[src/rtl/fifo_drain_ctrl.sv]
// Read-side drain controller for the 8x12 lane FIFO.
// Define DRAIN_CNT_EN to build the forwarded-word counter.
module fifo_drain_ctrl #(
    parameter int DATA_W = 12,
    parameter int CNT_W  = 16
) (
    input  logic              clk,
    input  logic              reset,
    input  logic              enable,
    input  logic              fifo_empty,
    input  logic              fifo_error,
    input  logic [DATA_W-1:0] fifo_data_out,
    input  logic              dn_almost_full,
    input  logic              dn_full,
    output logic              fifo_rd_en,
    output logic [DATA_W-1:0] data_out,
    output logic              valid_out,
    output logic [CNT_W-1:0]  drained_cnt,
    output logic              error_out
);

    typedef enum logic [1:0] {
        IDLE   = 2'd0,
        ACTIVE = 2'd1,
        STALL  = 2'd2
    } state_t;

    state_t state;
    state_t state_nxt;
    logic   rd_q;
    logic   busy;
    logic   go;

    assign busy = dn_almost_full | dn_full;
    assign go   = enable & !fifo_empty;

    always_ff @(posedge clk or negedge reset) begin
        if (!reset) begin
            state <= IDLE;
        end else begin
            state <= state_nxt;
        end
    end

    // Backpressure outranks the idle condition when both apply.
    always_comb begin
        state_nxt  = state;
        fifo_rd_en = 1'b0;
        unique case (state)
            IDLE: begin
                if (go) begin
                    state_nxt = busy ? STALL : ACTIVE;
                end
            end
            ACTIVE: begin
                fifo_rd_en = !fifo_empty & !busy;
                if (busy) begin
                    state_nxt = STALL;
                end else if (!go) begin
                    state_nxt = IDLE;
                end
            end
            STALL: begin
                if (!busy) begin
                    state_nxt = go ? ACTIVE : IDLE;
                end
            end
            default: state_nxt = IDLE;
        endcase
    end

    always_ff @(posedge clk or negedge reset) begin
        if (!reset) begin
            rd_q      <= 1'b0;
            valid_out <= 1'b0;
            data_out  <= '0;
            error_out <= 1'b0;
        end else begin
            rd_q      <= fifo_rd_en;
            valid_out <= rd_q;
            if (rd_q) begin
                data_out <= fifo_data_out;
            end
            // A word landing on a full next stage is still presented.
            if (fifo_error || (rd_q && dn_full)) begin
                error_out <= 1'b1;
            end
        end
    end

`ifdef DRAIN_CNT_EN
    always_ff @(posedge clk or negedge reset) begin
        if (!reset) begin
            drained_cnt <= '0;
        end else if (rd_q) begin
            drained_cnt <= drained_cnt + CNT_W'(1);
        end
    end
`else
    assign drained_cnt = '0;
`endif

endmodule

[config.mk]
export PLATFORM = ihp-sg13g2
export DESIGN_NAME = fifo_drain_ctrl
export DESIGN_NICKNAME = d
export VERILOG_FILES = /design/src/rtl/fifo_drain_ctrl.sv
export SDC_FILE = /design/constraint.sdc
export NUM_CORES = 1
export LEC_CHECK = 0
export BUFFER_PORTS_ARGS = -buffer_cell sg13g2_buf_2
export CAP_MARGIN = 40
export CORE_AREA = 24 24 87 90
export CTS_BUF_LIST = sg13g2_buf_4 sg13g2_buf_8
export DETAILED_ROUTE_END_ITERATION = 7
export DIE_AREA = 0 0 111 114
export PLACE_DENSITY_LB_ADDON = 0.15
export REMOVE_ABC_BUFFERS = 1
export SYNTH_ARGS = -nofsm -noshare
export SYNTH_HDL_FRONTEND = slang
export SYNTH_SLANG_ARGS = --single-unit
export TNS_END_PERCENT = 20
[constraint.sdc]
create_clock -name clk -period 0.8 [get_ports clk]
set_input_delay 0.24 -clock clk [delete_from_list [all_inputs] [get_ports clk]]
set_output_delay 0.24 -clock clk [all_outputs]
set_load 0.02 [all_outputs]
* Word-level counts from Yosys, hierarchy flattened *
Index checks and enable logic that the tools add are counted.

word-level totals
  register bits = 17
  input bits = 19
  word-level logic and storage cells = 27

operators by class
  eq/ne operators = 5
  muxes and demuxes = 8
  bitwise gates (word level) = 3
  reduce and logical (&&, ||, !) cells = 6

operator list
  operator                                                         count
  2-bit two-way mux                                                5
  2-bit case mux with 3 select lines                               1
  2-bit inequality test, second input constant                     2
  3-bit inequality test, second input constant                     1
  3-bit AND reduction                                              1
  1-bit AND                                                        2
  2-bit by 1-bit == test with 1-bit output, second input constant  1
  2-bit == test, second input constant                             1
  1-bit zero test                                                  2
  2-bit zero test                                                  1
  1-bit two-way mux                                                2
  1-bit logical AND                                                1
  1-bit logical OR                                                 1
  1-bit OR                                                         1

* Depth between registers and ports, before layout *
Gate-level depths: netlist of the first run.

  word-level depth = 5
  depth in mapped cells = 3
  depth with buffers taken out = 2

* Least setup slack after synthesis of the first run *
OpenSTA, ideal clock, no wires.

  path type = input to output
  from = input port dn_full
  to = output port fifo_rd_en
  arrival time = 0.516 ns
  required time = 0.560 ns
  path slack = 0.044 ns
  stages = 2
  buffers on the path = 0
  cell sequence = nor4_2 > and2_1

on the way
  cells in the longest elaborated chain, start to end = 4

ends and longest elaborated chain
  item               line  text
  start, declared    14    input logic dn_full,
  1-bit OR           34    assign busy = dn_almost_full | dn_full;
  1-bit zero test    --
  1-bit AND          56    fifo_rd_en = !fifo_empty & !busy;
  1-bit two-way mux  49    unique case (state)
  end, declared      15    output logic fifo_rd_en,

Every way passes these cells.

* Worst setup path after layout of the first run *
  from = register state[1]
  to = register rd_q

on the way
  cells in the longest elaborated chain, start to end = 2

ends and longest elaborated chain
  item                                      line  text
  start, declared                           28    state_t state;
  start signal, assigned                    41    state <= state_nxt;
  2-bit by 1-bit == test with 1-bit output  49
  1-bit two-way mux                         49
  end signal, assigned                      79    rd_q <= fifo_rd_en;
  end, declared                             30    logic rd_q;

Every way passes these cells.
A chain may end at the register's enable or synchronous reset.

==> results of run 1 <==
synthesized netlist by cell type:
library cell	instances
dfrbpq_1	17
buf_1	16
mux2_1	12
inv_1	3
and2_1	2
nor2_1	2
nor4_2	2
a221oi_1	1
buf_16	1
nand2b_2	1
o21ai_1	1
tielo	1
stage by stage:
stage,utilization [%],hold slack [ns],std cells
floorplan,-,0.2975,57
global placement,44.13,0.2959,96
detailed placement,44.13,0.2980,96
CTS,48.47,0.2148,112
global route,48.71,0.2137,113
finish,48.71,0.2198,113
metal layers:
layer	GRT usage, %	up-vias	part of all wire, %
Metal1	-	284	-
Metal4	0	0	0.096
Metal5	0	-	0
Metal3	5.655	2	43
Metal2	8.947	232	57
critical path: cells and delay by family (launching register included):
kind / cells / cell delay (ns)
buf+inv: 7 / 0.45
simple gates: 2 / 0.21
flops: 1 / 0.19
path summary, 6_finish.rpt:
path	from	endpoint	slack (ns)	cells after the start
hold / removal	enable	state[0]	0.22	3
setup / recovery	state[1]	rd_q	-0.18	9
max in group asynchronous	reset	data_out[10]	0.39	2
hold reg to reg	error_out	error_out	0.32	2
min in group asynchronous	reset	data_out[7]	0.26	1
setup reg to reg	state[1]	rd_q	-0.18	9
what timing repair did:
item / 4_1_cts / 5_1_grt
setup buffers: 8 / 1
pin swaps: 1 / 1
endpoints found under the hold margin: 0 / 0
gates resized for setup: 3 / 0
setup endpoints to repair: 1 / 2
area by class of cell:
class	instances	area, um^2
Fill cell	225	1950
Sequential cell	17	834.6
Timing Repair Buffer	48	462.7
Multi-Input combinational cell	21	333.8
Tie cell	16	116.1
Clock buffer	5	72.58
Clock inverter	3	16.33
Inverter	3	16.33
kinds of logic after synthesis:
| family | count (synthesis) | synth area share, % |
|---|---|---|
| mux | 12 | 16.13 |
| other cells | 1 | 0.5376 |
| buf+inv | 20 | 13.17 |
| flops | 17 | 61.69 |
| compound gates | 2 | 1.747 |
| simple gates | 7 | 6.720 |
power groups by stage:
stage / logic (mW) / registers (mW) / clock network, mW
4_1_cts: 0.208 / 1.25 / 0.461
6_report: 0.208 / 1.25 / 0.444
3_3_place_gp: 0.202 / 1.26 / 0
2_1_floorplan: 0.0673 / 1.29 / 0
5_1_grt: 0.229 / 1.25 / 0.493
3_5_place_dp: 0.202 / 1.26 / 0
sequential cells by signal, summed over array words and instances, names as in the netlist:
| name | cells |
|---|---|
| data_out | 12 |
| error_out | 1 |
| rd_q | 1 |
| state | 2 |
| valid_out | 1 |
==> metrics.md, run 1 <==
| Metric | Value |
|---|---|
| Iter 0 DRT Violations | `18` |
| Layout cell share with drive strength beyond 1 | `approximately 42%` |
| Worst-margin pin slew | `roughly 0.11 ns` |
| Comb pwr share | `approximately 11%` |
| Synth top area cells | `dfrbpq_1 62%, mux2_1 16%, buf_1 8.6%` |
| Area of the die | `~13,000 um^2` |
| Buffers added on ports | `33` |
| Number of global-route vias before repair | `around 590` |
| Slew HR | `approximately 96%` |
| Crit-path cells | `nor4_2, and2_2, buf_1, buf_1, buf_1, buf_1, buf_1, buf_1, buf_1` |
| Final hold violation count | `0` |
| Failing checks | `negative setup slack` |
| Internal | `~1.6 mW` |
| Sequential share of the synthesized area | `61.69%` |
| Worst vdd ir | `roughly 4900 uV` |
| Placed instance area | `~1700 um^2` |
| CP endpoint kind | `flip-flop` |
| Sw Pwr | `between 300 and 400 uW` |
| Chip Width | `between 100 and 150 um` |
| Slew Limit Fails | `0` |
| Final setup viols | `2` |
| Core area | `3803 um^2` |
| CP peak stage delay | `between 0.15 and 0.2 ns` |
| Fin crit period | `about 0.98 ns` |
| Synth Register Bits | `17` |
| Die Y-Extent | `approximately 110 um` |
| Wire per inst | `between 20 and 30 um` |
| Clk pwr share | `23.4%` |
| Worst Setup Start Kind | `flip-flop` |
| Detailed Routing Iterations Pass 1 | `4` |
| Metal3 routed WL | `approximately 1400 um` |
| Crit-path max FO | `2` |
| Clock skew | `~0.0015 ns` |
| DRT antenna net count | `0` |
| Hpwl dp | `about 2500 um` |
| H-tree depth | `2` |
| Hold buffers post-CTS | `0` |
| Crit-path most repeated cell | `buf_1` |
| Area of the mapped netlist | `approximately 1300 um^2` |
| Via/cell ratio | `about 4.6` |
| RSZ-0062 raised after global routing | `true` |
| Syn Inst Count | `slightly below 60` |
| Final WS setup | `-0.1787 ns` |
| Global-route wire length before repair | `between 4000 and 5000 um` |
| Worst skew pair latency | `approximately 0.18 ns` |
| Hold Crit Class | `in2reg` |
| FMAX | `approximately 1.0 GHz` |
| Syn_area_per_cell | `~23 um^2` |
| Initial Utilization | `35.50%` |
| Post-synth top area share | `approximately three fifths` |
| Initial antenna violation count | `0` |
| Worst EP required | `between 0.8 and 0.9 ns` |
| Nets | `roughly 130` |
| Clk root buf | `buf_4` |
| Ys Warns | `1` |
| N_diodes | `0` |
| Post-Route WL | `~3100 um` |
| Leakage power | `between 100 and 150 nW` |
| Routed length on Metal4 | `around 3 um` |
| Cts bufs inserted | `5` |
| Well-tap cell count | `0` |
| Crit-path slowest cell | `dfrbpq_2` |
| Placement Setup Slack | `-0.1109 ns` |
| Netlist cell types | `12` |
| Pwr dens | `about 1000 nW/um^2` |
| Leading cell type in the layout, fill and taps excluded | `buf_2` |
| Switching share of power | `between 15 and 20%` |
| Flop pwr share | `about two thirds` |
| Yosys top cell by area | `dfrbpq_1` |
| Row count | `16` |
| Routability congestion estimate | `0.5250` |
| Pwr Total | `between 1.5 and 2 mW` |
| Clock tree sinks | `17` |
| IO Count | `50` |
| Period utilisation layout | `122.3%` |
| Area delta synth->final | `37.23%` |
| Pin count of the biggest net entering global routing | `8` |
| Vias | `between 500 and 600` |
| Final instance area | `between 1500 and 2000 um^2` |
| Max-fanout violation count | `0` |
| GRT Overall Usage | `approximately 3.5%` |
| WS Path Type | `reg2reg` |
| Routed Metal2 length | `about 1800 um` |
| Drt drc | `0` |
| TritonCTS clock tree | `built` |
| Fin Setup TNS | `-0.3561 ns` |
| Gr ovfl total | `0` |
| CTS max path bufs | `2` |
| Most frequent cells in the layout | `33 x buf_2, 16 x tielo, 16 x dfrbpq_1` |
| Clk slew on worst S/H paths | `about 0.04 ns` |
| Maxcap violations | `0` |
| Status | `complete, but fails checks` |
| Arrival time at the worst endpoint | `between 1 and 1.5 ns` |
(Power assumes the default switching activity.)
==> run 2, diff against run 1 <==
--- a/config.mk
+++ b/config.mk
@@ -11,6 +11,7 @@
 export CTS_BUF_LIST = sg13g2_buf_4 sg13g2_buf_8
 export DETAILED_ROUTE_END_ITERATION = 7
 export DIE_AREA = 0 0 111 114
+export MAX_ROUTING_LAYER = Metal4
 export PLACE_DENSITY_LB_ADDON = 0.15
 export REMOVE_ABC_BUFFERS = 1
 export SYNTH_ARGS = -nofsm -noshare
==> constraint.sdc (replaced) <==
create_clock -name clk -period 0.8 [get_ports clk]
set_input_delay 0.16 -clock clk [delete_from_list [all_inputs] [get_ports clk]]
set_output_delay 0.16 -clock clk [all_outputs]
set_load 0.02 [all_outputs]
==> metrics.md, run 2 (synthesis results as in run 1) <==
| Metric | Value |
|---|---|
| RSZ-0062 raised after global routing | `true` |
| Buffers added on ports | `33 (unchanged)` |
| Pin count of the biggest net entering global routing | `8 (unchanged)` |
| Initial antenna violation count | `0 (unchanged)` |
| CTS max path bufs | `2 (unchanged)` |
| CP peak stage delay | `0.20 ns (about the same)` |
| IO Count | `50 (unchanged)` |
| Hold Path Stages | `2 (-1)` |
| Family with the most delay on the worst path | `simple AND/OR/NAND/NOR gates` |
| Nets | `124 (-5.3%)` |
| Post-Route WL | `2954 um (-5.6%)` |
| R2R depth | `6 (-3)` |
| Hpwl dp | `2496 um (-2.1%)` |
| Chip Width | `111 um (unchanged)` |
| Crit-path cells | `nor4_2, and2_2, buf_8` |
| Iter 0 DRT Violations | `31 (+13)` |
| Routability congestion estimate | `0.6501 (+24%)` |
| Worst EP required | `0.64 ns (-0.23 ns)` |
| Drt drc | `0 (unchanged)` |
| Period utilisation layout | `108.0% (-14 points)` |
| Routed Metal2 length | `1720 um (-3.1%)` |
| Detailed Routing Iterations Pass 1 | `2 (-2)` |
| Leading cell type in the layout, fill and taps excluded | `buf_2` |
| Fillers | `225 (unchanged)` |
| Leakage power | `135.9 nW (+2.7%)` |
| Reg-to-Reg Start | `state[1]` |
| FMAX | `1.157 GHz (+13%)` |
| H-tree depth | `2 (unchanged)` |
| Vias | `477 (-7.9%)` |
| Crit-path max FO | `3 (+1)` |
| Clk root buf | `buf_4` |
| Worst Setup Start Kind | `flip-flop` |
| Worst vdd ir | `6994 uV (+44%)` |
| RR Endpoint | `rd_q` |
| Slew HR | `95.73% (+0.096 points)` |
| Pwr dens | `1054 nW/um^2 (+2.7%)` |
| Hold buffers post-CTS | `0 (unchanged)` |
| Final hold violation count | `0 (unchanged)` |
| Layout cell share with drive strength beyond 1 | `44.34% (+1.9 points)` |
| Failing checks | `negative setup slack` |
| Fin crit period | `0.8639 ns (-0.1148 ns)` |
| Placement Setup Slack | `0.04948 ns (+0.1604 ns)` |
| Status | `complete, but fails checks` |
| Most frequent cells in the layout | `34 x buf_2, 16 x tielo, 16 x dfrbpq_1` |
| Arrival time at the worst endpoint | `0.70 ns (-0.35 ns)` |
| Row count | `16 (unchanged)` |
| GRT Overall Usage | `4.664% (+1.1 points)` |
| Crit-path slowest cell | `dfrbpq_2` |
| Worst skew pair latency | `0.18 ns (about the same)` |
| Number of global-route vias before repair | `571 (-2.6%)` |
| Area delta synth->final | `32.53%` |
| Cts bufs inserted | `5 (unchanged)` |
| Most flops, register | `data_out` |
| Clk slew on worst S/H paths | `0.04 ns (about the same)` |
| Area of the die | `12,650 um^2 (unchanged)` |
| Biggest regs | `data_out: 12 flops, state: 2 flops` |
| Well-tap cell count | `0 (unchanged)` |
| HP Start | `dn_almost_full` |
| Global-route wire length before repair | `4240 um (-3.9%)` |
| Final setup viols | `1 (-1)` |
| Routed length on Metal4 | `0 um (-100%)` |
| Hold EP | `state[0]` |
| Clock skew | `0.0006921 ns (-0.0007871 ns)` |
| N_diodes | `0 (unchanged)` |
| Slew Limit Fails | `0 (unchanged)` |
| Fin Setup TNS | `-0.06395 ns (+0.2921 ns)` |
| TritonCTS clock tree | `built` |
| Gr ovfl total | `0 (unchanged)` |
| Core area | `3803 um^2 (unchanged)` |
| Buffers and inverters on the worst path | `1 (-6)` |
| Metal3 routed WL | `1234 um (-8.7%)` |
| Die Y-Extent | `114 um (unchanged)` |
| Worst R2R Setup Slack | `0 ns (+0.18 ns)` |
| Via/cell ratio | `4.500 (-1.8%)` |
| Final WS setup | `-0.06395 ns (+0.1148 ns)` |
| Initial Utilization | `35.50% (unchanged)` |
| Clock tree sinks | `17 (unchanged)` |
| DRT antenna net count | `0 (unchanged)` |
| Max FFs per register | `12 (unchanged)` |
| Maxcap violations | `0 (unchanged)` |
| Wire per inst | `27.87 um (+0.61%)` |
| CP endpoint kind | `output port` |
| WS Path Type | `reg2out` |
| Hold Crit Class | `in2reg` |
| Max-fanout violation count | `0 (unchanged)` |
| Worst-margin pin slew | `0.1071 ns (-0.002409 ns)` |
-- run 2: power breakdown --
part | total, mW | switching (mW) | internal, mW
clock network | 0.435 | 0.195 | 0.240
registers | 1.25 | 0.0216 | 1.23
logic | 0.200 | 0.113 | 0.0865
-- run 2: area by class of cell --
| type | instances | area, um^2 | area share (%) |
|---|---|---|---|
| Sequential cell | 17 | 834.6 | 46.65 |
| Timing Repair Buffer | 41 | 399.2 | 22.31 |
| Multi-Input combinational cell | 21 | 333.8 | 18.66 |
| Tie cell | 16 | 116.1 | 6.491 |
| Clock buffer | 5 | 72.58 | 4.057 |
| Clock inverter | 3 | 16.33 | 0.9128 |
| Inverter | 3 | 16.33 | 0.9128 |
-- run 2: timing repair --
item                       4_1_cts  5_1_grt
setup endpoints to repair        1        2
gates resized for setup          2        1
hold endpoints to repair         0        0
setup buffers                    5        0
cloned                           0        0
pin swaps                        1        2
-- run 2: per-stage QoR --
step | util (%) | hold slack (ns) | std cells | cell area (um^2) | power [mW]
2_1_floorplan | - | 0.2175 | 57 | 1297 | 1.358
3_3_place_gp | 43.46 | 0.2953 | 94 | 1653 | 1.458
3_5_place_dp | 43.46 | 0.2922 | 94 | 1653 | 1.458
4_1_cts | 47.19 | 0.1205 | 107 | 1794 | 1.897
5_1_grt | 47.04 | 0.1251 | 106 | 1789 | 1.950
6_report | 47.04 | 0.1229 | 106 | 1789 | 1.886
-- run 2: worst register-to-register path: stages, from the launching register on --
cell      delay, ns
dfrbpq_2       0.20
nor4_2         0.11
and2_2         0.14
buf_1          0.07
buf_1          0.06
buf_1          0.06
buf_1          0.06
-- run 2: how the worst max path moves through the flow --
stage,slack [ns],from,endpoint,cells past startpoint
2_1_floorplan,0.13,rd_q,data_out[0],1
3_3_place_gp,0.06,dn_full,fifo_rd_en,4
3_5_place_dp,0.05,dn_full,fifo_rd_en,4
4_1_cts,-0.05,state[1],fifo_rd_en,3
5_1_grt,-0.10,state[1],fifo_rd_en,3
6_report,-0.06,state[1],fifo_rd_en,3
-- run 2: layer usage --
layer / up-vias / share of wire (%) / GRT usage [%]
Metal1: 273 / - / -
Metal2: 204 / 58 / 8.639
Metal3: 0 / 42 / 5.172
Metal4: 0 / 0 / 0
Metal5: - / 0 / -
==> run 3, diff against run 2 <==
--- a/config.mk
+++ b/config.mk
@@ -8,12 +8,14 @@
 export BUFFER_PORTS_ARGS = -buffer_cell sg13g2_buf_2
 export CAP_MARGIN = 40
 export CORE_AREA = 24 24 87 90
-export CTS_BUF_LIST = sg13g2_buf_4 sg13g2_buf_8
+export CTS_BUF_LIST = sg13g2_buf_4
 export DETAILED_ROUTE_END_ITERATION = 7
 export DIE_AREA = 0 0 111 114
 export MAX_ROUTING_LAYER = Metal4
 export PLACE_DENSITY_LB_ADDON = 0.15
+export RECOVER_POWER = 25
 export REMOVE_ABC_BUFFERS = 1
+export SLEW_MARGIN = 20
 export SYNTH_ARGS = -nofsm -noshare
 export SYNTH_HDL_FRONTEND = slang
 export SYNTH_SLANG_ARGS = --single-unit
==> metrics.md, run 3 (synthesis results as in run 1) <==
| Metric | Value |
|---|---|
| Worst skew pair latency | `0.18 ns (about the same)` |
| Cells after DPL | `94 (unchanged)` |
| Pin count of the biggest net entering global routing | `8 (unchanged)` |
| Placement Setup Slack | `0.04948 ns (unchanged)` |
| Pwr dens | `1056 nW/um^2 (+0.17%)` |
| Leakage power | `135.7 nW (-0.16%)` |
| Initial antenna violation count | `0 (unchanged)` |
| Reg-to-Reg Start | `state[1]` |
| Detailed Routing Iterations Pass 1 | `2 (unchanged)` |
| Slew HR | `92.57% (-3.2 points)` |
| Row count | `16 (unchanged)` |
| Routability congestion estimate | `0.6501 (unchanged)` |
| Initial Utilization | `35.50% (unchanged)` |
| Worst Setup Start Kind | `flip-flop` |
| Vias | `485 (+1.7%)` |
| Max-fanout violation count | `0 (unchanged)` |
| Iter 0 DRT Violations | `30 (-3.2%)` |
| CP peak stage delay | `0.20 ns (about the same)` |
| Gr ovfl total | `0 (unchanged)` |
| Routed Metal2 length | `1707 um (-0.76%)` |
| Fillers | `228 (+1.3%)` |
| Fin crit period | `0.8639 ns (-0.00002450 ns)` |
| R2R depth | `6 (unchanged)` |
| CP endpoint kind | `output port` |
| Maxcap violations | `0 (unchanged)` |
| Arrival time at the worst endpoint | `0.70 ns (about the same)` |
| RSZ-0062 raised after global routing | `true` |
| Layout cell share with drive strength beyond 1 | `41.51% (-2.8 points)` |
| Worst-margin pin slew | `0.1862 ns (+0.07920 ns)` |
| Clock tree sinks | `17 (unchanged)` |
| Well-tap cell count | `0 (unchanged)` |
| Number of global-route vias before repair | `571 (unchanged)` |
| Status | `complete, but fails checks` |
| HP Start | `dn_almost_full` |
| Routed length on Metal4 | `0 um (unchanged)` |
| Via/cell ratio | `4.575 (+1.7%)` |
| Metal3 routed WL | `1247 um (+1.1%)` |
| Cts bufs inserted | `5 (unchanged)` |
| Hpwl dp | `2496 um (unchanged)` |
| Fin Setup TNS | `-0.06392 ns (+0.00002450 ns)` |
| CTS max path bufs | `2 (unchanged)` |
| DRT antenna net count | `0 (unchanged)` |
| Clk slew on worst S/H paths | `0.04 ns (about the same)` |
| Hold slack | `0.1229 ns (+0.00002500 ns)` |
| Final setup viols | `1 (unchanged)` |
| Pwr Total | `1.883 mW (-0.14%)` |
| Final hold violation count | `0 (unchanged)` |
| Failing checks | `negative setup slack` |
| Most flops, register | `data_out` |
| Most frequent cells in the layout | `31 x buf_2, 16 x tielo, 16 x dfrbpq_1` |
| Worst vdd ir | `6993 uV (about the same)` |
| Post-Route WL | `2954 um (unchanged)` |
| Area delta synth->final | `32.12%` |
| RR Endpoint | `rd_q` |
| Buffers and inverters on the worst path | `1 (unchanged)` |
| N_diodes | `0 (unchanged)` |
| Family with the most delay on the worst path | `simple AND/OR/NAND/NOR gates` |
| Clock skew | `0.0007278 ns (+0.00003569 ns)` |
| Crit-path slowest cell | `dfrbpq_2` |
| Hold Crit Class | `in2reg` |
| GRT Overall Usage | `4.664% (unchanged)` |
| Crit-path max FO | `3 (unchanged)` |
| Global-route wire length before repair | `4240 um (unchanged)` |
| Drt drc | `0 (unchanged)` |
| FMAX | `1.158 GHz (about the same)` |
| Die Y-Extent | `114 um (unchanged)` |
| TritonCTS clock tree | `built` |
| Setup crit start | `state[1]` |
| Wire per inst | `27.87 um (unchanged)` |
| Worst EP required | `0.64 ns (about the same)` |
| Area of the die | `12,650 um^2 (unchanged)` |
| IO Count | `50 (unchanged)` |
| Hold Path Stages | `2 (unchanged)` |
| Crit-path cells | `nor4_2, and2_2, buf_8` |
| H-tree depth | `2 (unchanged)` |
| Post-Layout Cell Count | `106 (unchanged)` |
| Period utilisation layout | `108.0% (about the same)` |
| Worst R2R Setup Slack | `0 ns (unchanged)` |
| Nets | `124 (unchanged)` |
| WS Path Type | `reg2out` |
| Biggest regs | `data_out: 12 flops, state: 2 flops` |
| Leading cell type in the layout, fill and taps excluded | `buf_2` |
| Hold EP | `state[0]` |
| Chip Width | `111 um (unchanged)` |
| Max FFs per register | `12 (unchanged)` |
| Core area | `3803 um^2 (unchanged)` |
| Clk root buf | `buf_4` |
| Final WS setup | `-0.06392 ns (+0.00002450 ns)` |
| Buffers added on ports | `33 (unchanged)` |
| Slew Limit Fails | `0 (unchanged)` |
| Hold buffers post-CTS | `0 (unchanged)` |
[run 3: final cells by class]
cell class | instances | area (um^2) | area share, %
inverters | 3 | 16.33 | 0.9156
flip-flops and latches | 17 | 834.6 | 46.80
clock inverters | 3 | 16.33 | 0.9156
tie cells | 16 | 116.1 | 6.511
clock buffers | 5 | 72.58 | 4.069
repair buffers | 41 | 393.7 | 22.08
multi-input cells | 21 | 333.8 | 18.72
[run 3: what timing repair did]
action | 4_1_cts | 5_1_grt
setup buffers | 5 | 0
setup endpoints to repair | 1 | 2
pin swaps | 1 | 2
gates resized for setup | 2 | 1
[run 3: worst max-delay path by stage]
stage | endpoint | slack [ns] | depth (start not counted)
final | fifo_rd_en | -0.06 | 3
after CTS | fifo_rd_en | -0.05 | 3
after floorplan | data_out[0] | 0.13 | 1
after global routing | fifo_rd_en | -0.10 | 3
after detailed placement | fifo_rd_en | 0.05 | 4
after global placement | fifo_rd_en | 0.06 | 4
[run 3: metrics by stage]
step,util (%),area (um^2)
6_report,46.90,1784
4_1_cts,47.19,1794
3_3_place_gp,43.46,1653
2_1_floorplan,-,1297
3_5_place_dp,43.46,1653
5_1_grt,46.90,1784
[run 3: report_power, final]
| group | switching (mW) | internal [mW] | total [mW] |
|---|---|---|---|
| logic | 0.113 | 0.0849 | 0.198 |
| registers | 0.0215 | 1.23 | 1.25 |
| clock network | 0.194 | 0.240 | 0.435 |
[run 3: per-layer routing]
metal | track usage, % | part of all wire (%) | vias to the layer above
Metal5 | - | 0 | -
Metal4 | 0 | 0 | 0
Metal3 | 5.172 | 42 | 0
Metal2 | 8.639 | 58 | 211
Metal1 | - | - | 274
